$ cat src/rtl/lcd1602_seq_ctrl.sv
// HD44780 16x2 sequencer: power-up wait, init command list, then endless refresh of both lines.
// Optional watchdog on writer handshakes: define LCD_SEQ_TIMEOUT_EN (adds timeout_err port).
module lcd1602_seq_ctrl #(
`ifdef LCD_SEQ_TIMEOUT_EN
  parameter int T_TIMEOUT = 200_000,
`endif
  parameter int T_PWR     = 750_000,
  parameter int T_REFRESH = 2_500_000,
  parameter int CNT_W     = 22
) (
  input  logic       clk,
  input  logic       rst_n,
  output logic       wr_cmd_en,
  output logic [7:0] wr_cmd,
  input  logic       wr_cmd_done,
  output logic       wr_data_en,
  output logic [7:0] wr_data,
  input  logic       wr_data_done,
  input  logic [7:0] cmd_q,
  input  logic       cmd_rs,
  input  logic       cmd_en,
  input  logic [7:0] data_q,
  input  logic       data_rs,
  input  logic       data_en,
  output logic [4:0] char_addr,
  input  logic [7:0] char_data,
  output logic [7:0] lcd_db,
  output logic       lcd_rs,
  output logic       lcd_rw,
  output logic       lcd_en,
`ifdef LCD_SEQ_TIMEOUT_EN
  output logic       timeout_err,
`endif
  output logic       init_done
);

  typedef enum logic [2:0] {
    PWR_WAIT, INIT_ISSUE, INIT_WAIT, ADDR_ISSUE,
    ADDR_WAIT, DATA_ISSUE, DATA_WAIT, REFRESH_WAIT
  } state_t;

  localparam logic [3:0][7:0] INIT_CMDS = {8'h01, 8'h06, 8'h0C, 8'h38};

  state_t           state;
  logic [CNT_W-1:0] cnt;
  logic [1:0]       idx;
  logic             line;
  logic [3:0]       col;
  logic             sel;      // 1: data writer drives the LCD bus
  logic             bus_act;  // a writer request is outstanding

`ifdef LCD_SEQ_TIMEOUT_EN
  logic waiting, wait_done;
  always_comb begin
    waiting   = (state == INIT_WAIT) || (state == ADDR_WAIT) || (state == DATA_WAIT);
    wait_done = ((state == INIT_WAIT) || (state == ADDR_WAIT)) ? wr_cmd_done
              : (state == DATA_WAIT) ? wr_data_done : 1'b0;
  end
`endif

  always_ff @(posedge clk or negedge rst_n) begin
    if (!rst_n) begin
      state      <= PWR_WAIT;
      cnt        <= '0;
      idx        <= '0;
      line       <= 1'b0;
      col        <= '0;
      sel        <= 1'b0;
      bus_act    <= 1'b0;
      wr_cmd_en  <= 1'b0;
      wr_cmd     <= '0;
      wr_data_en <= 1'b0;
      wr_data    <= '0;
      init_done  <= 1'b0;
`ifdef LCD_SEQ_TIMEOUT_EN
      timeout_err <= 1'b0;
`endif
    end else begin
      wr_cmd_en  <= 1'b0;
      wr_data_en <= 1'b0;
`ifdef LCD_SEQ_TIMEOUT_EN
      timeout_err <= 1'b0;
`endif
      case (state)
        PWR_WAIT:
          if (cnt == CNT_W'(T_PWR - 1)) begin
            cnt   <= '0;
            idx   <= '0;
            state <= INIT_ISSUE;
          end else cnt <= cnt + CNT_W'(1);
        INIT_ISSUE: begin
          wr_cmd_en <= 1'b1;
          wr_cmd    <= INIT_CMDS[idx];
          bus_act   <= 1'b1;
          state     <= INIT_WAIT;
        end
        INIT_WAIT:
          if (wr_cmd_done) begin
            bus_act <= 1'b0;
            cnt     <= '0;
            if (idx == 2'd3) begin
              init_done <= 1'b1;
              line      <= 1'b0;
              state     <= ADDR_ISSUE;
            end else begin
              idx   <= idx + 2'd1;
              state <= INIT_ISSUE;
            end
          end
        ADDR_ISSUE: begin
          wr_cmd_en <= 1'b1;
          wr_cmd    <= line ? 8'hC0 : 8'h80;
          bus_act   <= 1'b1;
          state     <= ADDR_WAIT;
        end
        ADDR_WAIT:
          if (wr_cmd_done) begin
            bus_act <= 1'b0;
            cnt     <= '0;
            col     <= '0;
            sel     <= 1'b1;
            state   <= DATA_ISSUE;
          end
        DATA_ISSUE: begin
          wr_data    <= char_data;
          wr_data_en <= 1'b1;
          bus_act    <= 1'b1;
          state      <= DATA_WAIT;
        end
        DATA_WAIT:
          if (wr_data_done) begin
            bus_act <= 1'b0;
            sel     <= 1'b0;
            cnt     <= '0;
            col     <= col + 4'd1;
            if (col == 4'hF) begin
              if (!line) begin
                line  <= 1'b1;
                state <= ADDR_ISSUE;
              end else state <= REFRESH_WAIT;
            end else begin
              sel   <= 1'b1;
              state <= DATA_ISSUE;
            end
          end
        REFRESH_WAIT:
          if (cnt == CNT_W'(T_REFRESH - 1)) begin
            cnt   <= '0;
            line  <= 1'b0;
            state <= ADDR_ISSUE;
          end else cnt <= cnt + CNT_W'(1);
        default: state <= PWR_WAIT;
      endcase
`ifdef LCD_SEQ_TIMEOUT_EN
      // Wait states never use the counter otherwise, so it doubles as the watchdog
      if (waiting && !wait_done) begin
        if (cnt == CNT_W'(T_TIMEOUT - 1)) begin
          state       <= PWR_WAIT;
          cnt         <= '0;
          line        <= 1'b0;
          col         <= '0;
          sel         <= 1'b0;
          bus_act     <= 1'b0;
          init_done   <= 1'b0;
          timeout_err <= 1'b1;
        end else cnt <= cnt + CNT_W'(1);
      end
`endif
    end
  end

  assign char_addr = {line, col};
  assign lcd_db    = sel ? data_q  : cmd_q;
  assign lcd_rs    = sel ? data_rs : cmd_rs;
  // Strobe only passes while a request is live, so reset or idle writers never pulse the LCD
  assign lcd_en    = bus_act & (sel ? data_en : cmd_en);
  assign lcd_rw    = 1'b0;

endmodule
$ cat config.mk
export PLATFORM = ihp-sg13g2
export DESIGN_NAME = lcd1602_seq_ctrl
export DESIGN_NICKNAME = d
export VERILOG_FILES = /design/src/rtl/lcd1602_seq_ctrl.sv
export SDC_FILE = /design/constraint.sdc
export NUM_CORES = 1
export LEC_CHECK = 0
export ABC_AREA = 0
export BUFFER_PORTS_ARGS = -buffer_cell sg13g2_buf_2
export CAP_MARGIN = 15
export CORE_ASPECT_RATIO = 0.9
export CORE_MARGIN = 18
export CORE_UTILIZATION = 36
export CTS_CLUSTER_DIAMETER = 40
export DETAILED_ROUTE_END_ITERATION = 6
export PLACE_DENSITY_LB_ADDON = 0.15
export SETUP_SLACK_MARGIN = 0.05
export SYNTH_ARGS = -nofsm -noshare
export SYNTH_HDL_FRONTEND = slang
export SYNTH_SLANG_ARGS = --single-unit
$ cat constraint.sdc
create_clock -name clk -period 2.5 [get_ports clk]
set_input_delay 0.5 -clock clk [delete_from_list [all_inputs] [get_ports clk]]
set_output_delay 0.5 -clock clk [all_outputs]
set_load 0.02 [all_outputs]
==> results of run 1 <==
path summary, 6_finish.rpt:
check	startpoint	end	slack (ps)	cells after the start
setup / recovery	cnt[0]	cnt[8]	900	6
max in group asynchronous	rst_n	col[0]	1500	3
hold reg to reg	wr_cmd[7]	wr_cmd[7]	290	2
min in group asynchronous	rst_n	wr_data[3]	490	1
hold / removal	wr_cmd[7]	wr_cmd[7]	290	2
setup reg to reg	cnt[0]	cnt[8]	900	6
power groups by stage:
| stage | registers, mW | logic (mW) | clock network (mW) |
|---|---|---|---|
| after global routing | 1.43 | 0.682 | 0.365 |
| after floorplan | 1.46 | 0.382 | 0 |
| final | 1.41 | 0.610 | 0.323 |
| after global placement | 1.43 | 0.623 | 0 |
| after detailed placement | 1.43 | 0.620 | 0 |
| after CTS | 1.41 | 0.625 | 0.337 |
state kept, by name, summed over array words and instances, names as in the netlist:
register,cells
cnt,22
wr_data,8
wr_cmd,7
col,4
state,3
idx,2
bus_act,1
init_done,1
line,1
sel,1
wr_cmd_en,1
wr_data_en,1
synth_stat cells, types with 2 or more instances:
cell type | count | area, sq um
xnor2_1 | 7 | 102
nor4_1 | 5 | 54.4
and2_1 | 11 | 99.8
a221oi_1 | 2 | 29.0
nor3_1 | 12 | 109
a22oi_1 | 8 | 86.8
nor2_1 | 31 | 225
nand4_1 | 11 | 120
or2_2 | 2 | 21.8
xor2_1 | 11 | 160
inv_1 | 19 | 103
nand2_1 | 21 | 152
or3_1 | 2 | 25.4
a21oi_1 | 7 | 63.5
dfrbpq_1 | 52 | 2550
nand2b_1 | 5 | 45.4
mux2_1 | 22 | 399
and4_1 | 4 | 58.1
o21ai_1 | 18 | 163
buf_1 | 11 | 79.8
and3_1 | 2 | 25.4
nor2b_1 | 6 | 54.4
buf_8 | 2 | 47.2
nand3_1 | 8 | 72.6
nand3b_1 | 4 | 50.8
a21o_1 | 5 | 63.5
kinds of logic (layout without fill, tap and decap cells):
logic type	Yosys count	in the layout
xor gates and xnor gates	18	18
other	1	1
buffers and inverters	33	115
and+or+nand+nor	128	128
DFF	52	52
AOI/OAI and AO/OA	40	40
muxes	22	22
area by class of cell:
type / count / area share, %
Timing Repair Buffer: 83 / 12.5
Clock inverter: 4 / 0.377
Inverter: 19 / 1.79
Sequential cell: 52 / 44.1
Multi-Input combinational cell: 208 / 38.8
Tie cell: 1 / 0.126
Clock buffer: 9 / 2.26
worst max-delay path: cells and delay by family (launching register included):
kind	cells	cell delay, ps
compound gates	2	440
simple gates	4	810
flops	1	230
through the flow:
step | setup WS (ps) | std cells
floorplan | 1120 | 294
global placement | 771 | 363
detailed placement | 793 | 363
CTS | 876 | 376
global route | 752 | 376
finish | 899 | 376
per-layer routing:
metal   global-route usage, %  share of wire (%)  vias up  wire length [microns]
Metal1                      -                  -     1213                      -
Metal2                   13.9                 52     1070                   5060
Metal3                   9.59                 47       10                   4620
Metal4                      0               0.57        0                     55
Metal5                      0                  0        -                      0
==> qor.yml, run 1 <==
status: "finished clean"
cts-htree-levels: 3
max_freq_ghz: 0.625
synth-xor-area-share_pct: 5.18
pwr-share-comb_pct: 26.0
cts_buffers: 9
yosysSeqAreaShare_pct: 50.5
num_io_pins: 67
fp.dieArea_sq_um: 23800
setup_viol_count_final: 0
hold_viol_final: 0
grt_pass1_wl_microns: 15700
hp-class: "register to register"
core_area_sq_um: 13600
final_common_cell: "buf_2"
netlist-cell-type-count: 32
vias: 2293
layout.nets: 406
yosys_warnings: 1
cts.repair.resized: 0
power.switching_uw: 610
cp_cell_sequence: "and4_1 > and3_2 > nand4_1 > a221oi_1 > nand3b_1 > o21ai_1"
drt_pass1_iterations: 4
cts_buffer_depth: 2
dr.first_iter.drc_count: 123
grt_overflow: 0
netlist_area_sq_um: 5040
crit_path_max_fanout: 6
critPathKind: "register to register"
antenna_found_initial: 0
die_h_microns: 148
final_cell_mix: "65 x buf_2, 52 x dfrbpq_1, 31 x nor2_1"
muxShareOfSynthArea_pct: 7.92
powerDensity_nw_per_um2: 406
cp-start-kind: "register"
start_util_pct: 37.0
regArea_sq_um: 2550
cap_violations: 0
yosys_register_bits: 52
p_int_mw: 1.73
cpMaxStageDelayCell: "a221oi_1"
seq_power_share_pct: 60.2
area_growth_pct: 14.5
syn_inst: 294
swShare_pct: 26.0
cts_tree: "done"
cts.reportedPaths.clkPinSlew_ps: 60
crit_path_max_incr_delay_ps: 400
worstPathRequired_ps: 2630
cts_hold_buf: 0
dp_hpwl_microns: 7760
place.gp.congestion: 0.466
wl_per_cell_microns: 25.9
synth_comb_area_leader: "simple AND/OR/NAND/NOR gates"
nWellTaps: 0
grt_max_degree: 9
ant_nets: 0
synthSimpleGateAreaFrac_pct: 23.3
synthFlopType: "dfrbpq_1"
drv_fanout: 0
postCtsSetupBuffers: 0
synth_compound_area_share_pct: 8.06
place_area_sq_um: 5620
portBuffers: 65
grt_setup_unrepaired: "no"
tightest_slew_ps: 406
drive_above_1_share_pct: 21.0
wirelength_microns: 9730
leakagePower_nw: 514
fin_tns_setup_ps: 0
clock_skew_ps: 7.72
routed_via_density: 6.10
hold_slack_ps: 288
multi_input_area_sq_um: 2240
relSlewSlack_pct: 83.8
n_fill_cell: 849
clockPowerShare_pct: 13.8
cp-end-kind: "register"
critPathArrivalTime_ps: 1730
die_x_microns: 161
min_period_ps: 1600
avgSynthCellArea_sq_um: 17.1
route.detailed.drc: 0
rows: 29
final_max_slew_viol_count: 0
peakVddDrop_uv: 6840
utilization_pct: 42.4
cts-root-buf: "buf_4"
diodes: 0
cts_sinks: 52
grt_util_all_layers_pct: 5.73
layout_worst_path_cycle_share_pct: 64.0
clock_latency_ps: 240
fin_area_sq_um: 5770
syn-num-nets: 326
grt_pass1_vias: 2505
power_mw: 2.35
No activity file was read; power rests on OpenSTA's default activity.
==> inputs of run 2 (changes only) <==
- clock period: 2.5 -> 1.7 ns (I/O delays scaled with it)
==> run 2 against run 1 <==
Maximum frequency up 12%. Setup slack worse by 620 ps. Total power up 48%. Cell area up 1.2%. Sequential power up 47%. Sequential share of layout area down 0.52 points. Count of clock-buffer cells in the layout unchanged. Via count up 2.7%. Worst hold slack better by 0.55 ps. Largest power group unchanged. Highest routed layer is now Metal5.
==> qor.yml, run 2 (synthesis results as in run 1) <==
dr.first_iter.drc_count: 126  # was 123
top_register: "cnt"  # unchanged
core_area_sq_um: 13600  # unchanged
final_cell_mix: "67 x buf_2, 52 x dfrbpq_1, 31 x nor2_1"  # was 65 x buf_2, 52 x dfrbpq_1, 31 x nor2_1
diodes: 0  # unchanged
cap_violations: 0  # unchanged
largest_reg_flops: 22  # unchanged
portBuffers: 65  # unchanged
pre_cts_ws_ps: 205  # was 793 ps
layout_setup_ws_ps: 277  # was 899 ps
final_max_slew_viol_count: 0  # unchanged
cp-end-kind: "register"  # unchanged
wirelength_microns: 9930  # was 9730 microns
powerDensity_nw_per_um2: 595  # was 406 nW/um^2
min_period_ps: 1420  # was 1600 ps
ant_nets: 0  # unchanged
layout.nets: 415  # was 406
top_regs: "cnt (22), wr_data (8), wr_cmd (7)"  # unchanged
rows: 29  # unchanged
cts_buffers: 9  # unchanged
hold_viol_final: 0  # unchanged
grt_pass1_vias: 2449  # was 2505
cp-start-kind: "register"  # unchanged
tightest_slew_ps: 336  # was 406 ps
cts-htree-levels: 3  # unchanged
peakVddDrop_uv: 9230  # was 6840 uV
postCtsSetupBuffers: 0  # unchanged
start_util_pct: 37.0  # unchanged
cts-root-buf: "buf_4"  # unchanged
antenna_found_initial: 0  # unchanged
n_fill_cell: 841  # was 849
cts_buffer_depth: 2  # unchanged
cts_hold_buf: 0  # unchanged
status: "finished clean"  # unchanged
die_x_microns: 161  # unchanged
hp-class: "register to register"  # unchanged
layout_worst_path_cycle_share_pct: 83.7  # was 64.0%
leakagePower_nw: 513  # was 514 nW
drv_fanout: 0  # unchanged
hold_slack_ps: 288  # about the same
drt_pass1_iterations: 4  # unchanged
multi_input_area_sq_um: 2240  # unchanged
worstPathRequired_ps: 1820  # was 2630 ps
grt_overflow: 0  # unchanged
clock_skew_ps: 4.64  # was 7.72 ps
route.detailed.drc: 0  # unchanged
grt_use_metal2_pct: 14.2  # was 13.9%
grt_setup_unrepaired: "no"  # unchanged
grt_pass1_wl_microns: 15700  # about the same
metal3_usage_pct: 9.75  # was 9.59%
clock_latency_ps: 240  # about the same
critPathArrivalTime_ps: 1540  # was 1730 ps
cts_sinks: 52  # unchanged
drive_above_1_share_pct: 21.0  # about the same
vias: 2355  # was 2293
cts_tree: "done"  # unchanged
grt_use_metal4_pct: 0.0584  # was 0%
crit_path_max_fanout: 8  # was 6
area_growth_pct: 15.9  # was 14.5%
cts.repair.resized: 0  # unchanged
fin_tns_setup_ps: 0  # unchanged
relSlewSlack_pct: 86.6  # was 83.8%
fp.dieArea_sq_um: 23800  # unchanged
max_freq_ghz: 0.703  # was 0.625 GHz
nWellTaps: 0  # unchanged
dp_hpwl_microns: 7890  # was 7760 microns
cts.reportedPaths.clkPinSlew_ps: 50  # was 60 ps
num_io_pins: 67  # unchanged
setup_viol_count_final: 0  # unchanged
grt_max_degree: 9  # unchanged
busiest_layer: "Metal2"  # unchanged
utilization_pct: 42.9  # was 42.4%
die_h_microns: 148  # unchanged
place.gp.congestion: 0.461  # was 0.466
final_common_cell: "buf_2"  # unchanged
critPathKind: "register to register"  # unchanged
regArea_sq_um: 2550  # unchanged
grt_util_all_layers_pct: 5.86  # was 5.73%
routed_via_density: 6.12  # was 6.10
wl_per_cell_microns: 25.8  # was 25.9 microns
run 2: final cells by class:
type	instances	area share (%)
Clock inverter	4	0.373
Inverter	19	1.77
Sequential cell	52	43.6
Tie cell	1	0.124
Clock buffer	9	2.24
Timing Repair Buffer	92	13.5
Multi-Input combinational cell	208	38.4
run 2: worst max-delay path: stages (launching register included):
cell      delay (ps)
dfrbpq_1         190
buf_1            160
nand2_1          150
o21ai_1          120
and3_1           180
buf_1            170
nand4_1          160
xor2_1           120
nor2_1            50
run 2: through the flow:
stage          area, sq um  power (mW)  std cells
5_1_grt               5840        3.67        385
6_report              5840        3.47        385
4_1_cts               5840        3.51        385
3_5_place_dp          5690        3.03        372
3_3_place_gp          5690        3.03        372
2_1_floorplan         5040        2.71        294
run 2: final timing paths:
kind                           start    endpoint  slack (ps)  cells past startpoint
hold / removal             wr_cmd[7]   wr_cmd[7]         290                      2
setup / recovery            state[2]     cnt[18]         280                      8
hold reg to reg            wr_cmd[7]   wr_cmd[7]         290                      2
setup reg to reg            state[2]     cnt[18]         280                      8
max in group asynchronous      rst_n     cnt[14]         950                      3
min in group asynchronous      rst_n  wr_data[3]         300                      1
run 2: power by group:
| part | total [mW] | internal, mW | switching (mW) |
|---|---|---|---|
| registers | 2.07 | 1.96 | 0.114 |
| clock network | 0.478 | 0.203 | 0.275 |
| logic | 0.921 | 0.397 | 0.524 |
| total | 3.47 | 2.56 | 0.914 |
run 2: layer usage:
metal,part of all wire (%),wire length [microns]
Metal3,47,4650
Metal5,0.040,4
Metal2,51,5100
Metal4,1.8,174
==> inputs of run 3 (changes only) <==
- clock period: 1.7 -> 1.3 ns (I/O delays scaled with it)
==> run 3 against run 2 <==
Sequential power increased by 30%. Wire length increased by 4.2%. Die area unchanged. Register-to-register slack got worse by 220 ps. Via count increased by 2.8%. Combinational power increased by 47%. Worst hold slack got worse by 71 ps. Global-route usage increased by 0.13 points. First-iteration DRC count increased by 3.2%. Maximum frequency increased by 15%. Highest routed layer is now Metal4.
==> qor.yml, run 3 (synthesis results as in run 1) <==
status: "finished clean"  # unchanged
top_register: "cnt"  # unchanged
largest_reg_flops: 22  # unchanged
final_common_cell: "buf_2"  # unchanged
route.detailed.drc: 0  # unchanged
drt_pass1_iterations: 4  # unchanged
place.gp.congestion: 0.461  # about the same
final_max_slew_viol_count: 0  # unchanged
final_cell_mix: "75 x buf_2, 55 x buf_1, 44 x dfrbpq_1"  # was 67 x buf_2, 52 x dfrbpq_1, 31 x nor2_1
portBuffers: 65  # unchanged
area_growth_pct: 24.2  # was 15.9%
grt_pass1_vias: 2563  # was 2449
vias: 2422  # was 2355
grt_overflow: 0  # unchanged
max_freq_ghz: 0.807  # was 0.703 GHz
relSlewSlack_pct: 90.2  # was 86.6%
wl_per_cell_microns: 24.3  # was 25.8 microns
ant_nets: 0  # unchanged
hold_slack_ps: 218  # was 288 ps
cts_buffers: 9  # unchanged
drive_above_1_share_pct: 26.1  # was 21.0%
rows: 29  # unchanged
grt_setup_unrepaired: "yes"  # was no
fin_area_sq_um: 6260  # was 5840 sq um
core_area_sq_um: 13600  # unchanged
die_h_microns: 148  # unchanged
peakVddDrop_uv: 15200  # was 9230 uV
routed_via_density: 5.69  # was 6.12
n_fill_cell: 860  # was 841
layout.nets: 453  # was 415
cp_common_cell: "o21ai_1"  # was buf_1
diodes: 0  # unchanged
tightest_slew_ps: 245  # was 336 ps
critPathArrivalTime_ps: 1350  # was 1540 ps
leakagePower_nw: 483  # was 513 nW
die_x_microns: 161  # unchanged
cts_tree: "done"  # unchanged
cts_buffer_depth: 2  # unchanged
nWellTaps: 0  # unchanged
pre_cts_ws_ps: -3.85  # was 205 ps
dp_hpwl_microns: 8160  # was 7890 microns
worstPathRequired_ps: 1410  # was 1820 ps
clock_latency_ps: 240  # about the same
drv_fanout: 0  # unchanged
cts.reportedPaths.clkPinSlew_ps: 60  # was 50 ps
wirelength_microns: 10300  # was 9930 microns
crit_path_max_fanout: 8  # unchanged
rr_worst_depth: 6  # was 8
worstHoldPathCells: 2  # unchanged
cp-end-kind: "register"  # unchanged
grt_max_degree: 9  # unchanged
dr.first_iter.drc_count: 130  # was 126
num_io_pins: 67  # unchanged
setup_viol_count_final: 0  # unchanged
layout_worst_path_cycle_share_pct: 95.3  # was 83.7%
cts-root-buf: "buf_4"  # unchanged
cpMaxStageDelayCell: "nand4_1"  # was dfrbpq_1
grt_util_all_layers_pct: 5.98  # was 5.86%
hold_viol_final: 0  # unchanged
fp.dieArea_sq_um: 23800  # unchanged
multi_input_area_sq_um: 2290  # was 2240 sq um
regArea_sq_um: 2560  # was 2550 sq um
min_period_ps: 1240  # was 1420 ps
crit_path_max_incr_delay_ps: 250  # was 190 ps
critPathKind: "register to register"  # unchanged
cap_violations: 0  # unchanged
start_util_pct: 37.0  # unchanged
layout_setup_ws_ps: 60.5  # was 277 ps
power_mw: 4.71  # was 3.47 mW
powerDensity_nw_per_um2: 752  # was 595 nW/um^2
place_area_sq_um: 5970  # was 5690 sq um
cp_cell_sequence: "nor2b_1 > o21ai_1 > nand4_1 > or2_1 > or2_2 > o21ai_1"  # was buf_1 > nand2_1 > o21ai_1 > and3_1 > buf_1 > nand4_1 > xor2_1 > nor2_1
top_regs: "cnt (22), wr_data (8), wr_cmd (7)"  # unchanged
cts-htree-levels: 3  # unchanged
antenna_found_initial: 0  # unchanged
cts_sinks: 52  # unchanged
cp-start-kind: "register"  # unchanged
hp-class: "primary input to register"  # was register to register
clock_skew_ps: 8.11  # was 4.64 ps
grt_pass1_wl_microns: 16200  # was 15700 microns
==> run 3: cell types whose count changed in the layout (fill, tap and decap cells not counted), sizes merged <==
cell and delta:
buf +41
==> run 3: critical path: cells and delay by family, from the launching register on <==
kind            cells  cell delay (ps)
flops               1              220
simple gates        4              640
compound gates      2              250
==> run 3: repair_timing <==
action                                  4_1_cts  5_1_grt
setup buffers                                 5        3
endpoints found under the setup margin       15       29
resized for setup                             4       16
pin swaps                                     6       13
hold buffers                                  0        0
==> run 3: cell type report <==
cell class                 count  area share (%)
sequential                    52            40.9
multi-input combinational    208            36.5
timing repair buffer         130            18.0
clock buffer                  12            2.43
inverter                      19            1.65
clock inverter                 4           0.348
tie                            1           0.116
==> run 3: through the flow <==
stage                     TNS [ps]  std cells  util, %
after floorplan                  0        294        -
after global placement      -0.818        402     43.8
after detailed placement     -3.85        402     43.8
after CTS                        0        423     45.4
after global routing          -245        426     45.9
final                            0        426     45.9
==> run 3: power by group <==
part           switching, mW  internal [mW]  total (mW)
sequential             0.124           2.57        2.70
combinational          0.745          0.606        1.35
clock                  0.372          0.291       0.663
==> run 3: path summary, 6_finish.rpt <==
path                              start         end  slack [ps]
min in group asynchronous         rst_n  wr_data[0]         270
min                        char_data[3]  wr_data[3]         220
max                            state[2]      cnt[8]          60
min reg2reg                   init_done   init_done         300
max in group asynchronous         rst_n      col[0]         710
max reg2reg                    state[2]      cnt[8]          60
==> run 3: metal layers <==
layer	wire length, microns	share of wire (%)	track usage, %
Metal4	88	0.85	0
Metal5	0	0	0
Metal2	5470	53	14.5
Metal3	4780	46	10.0
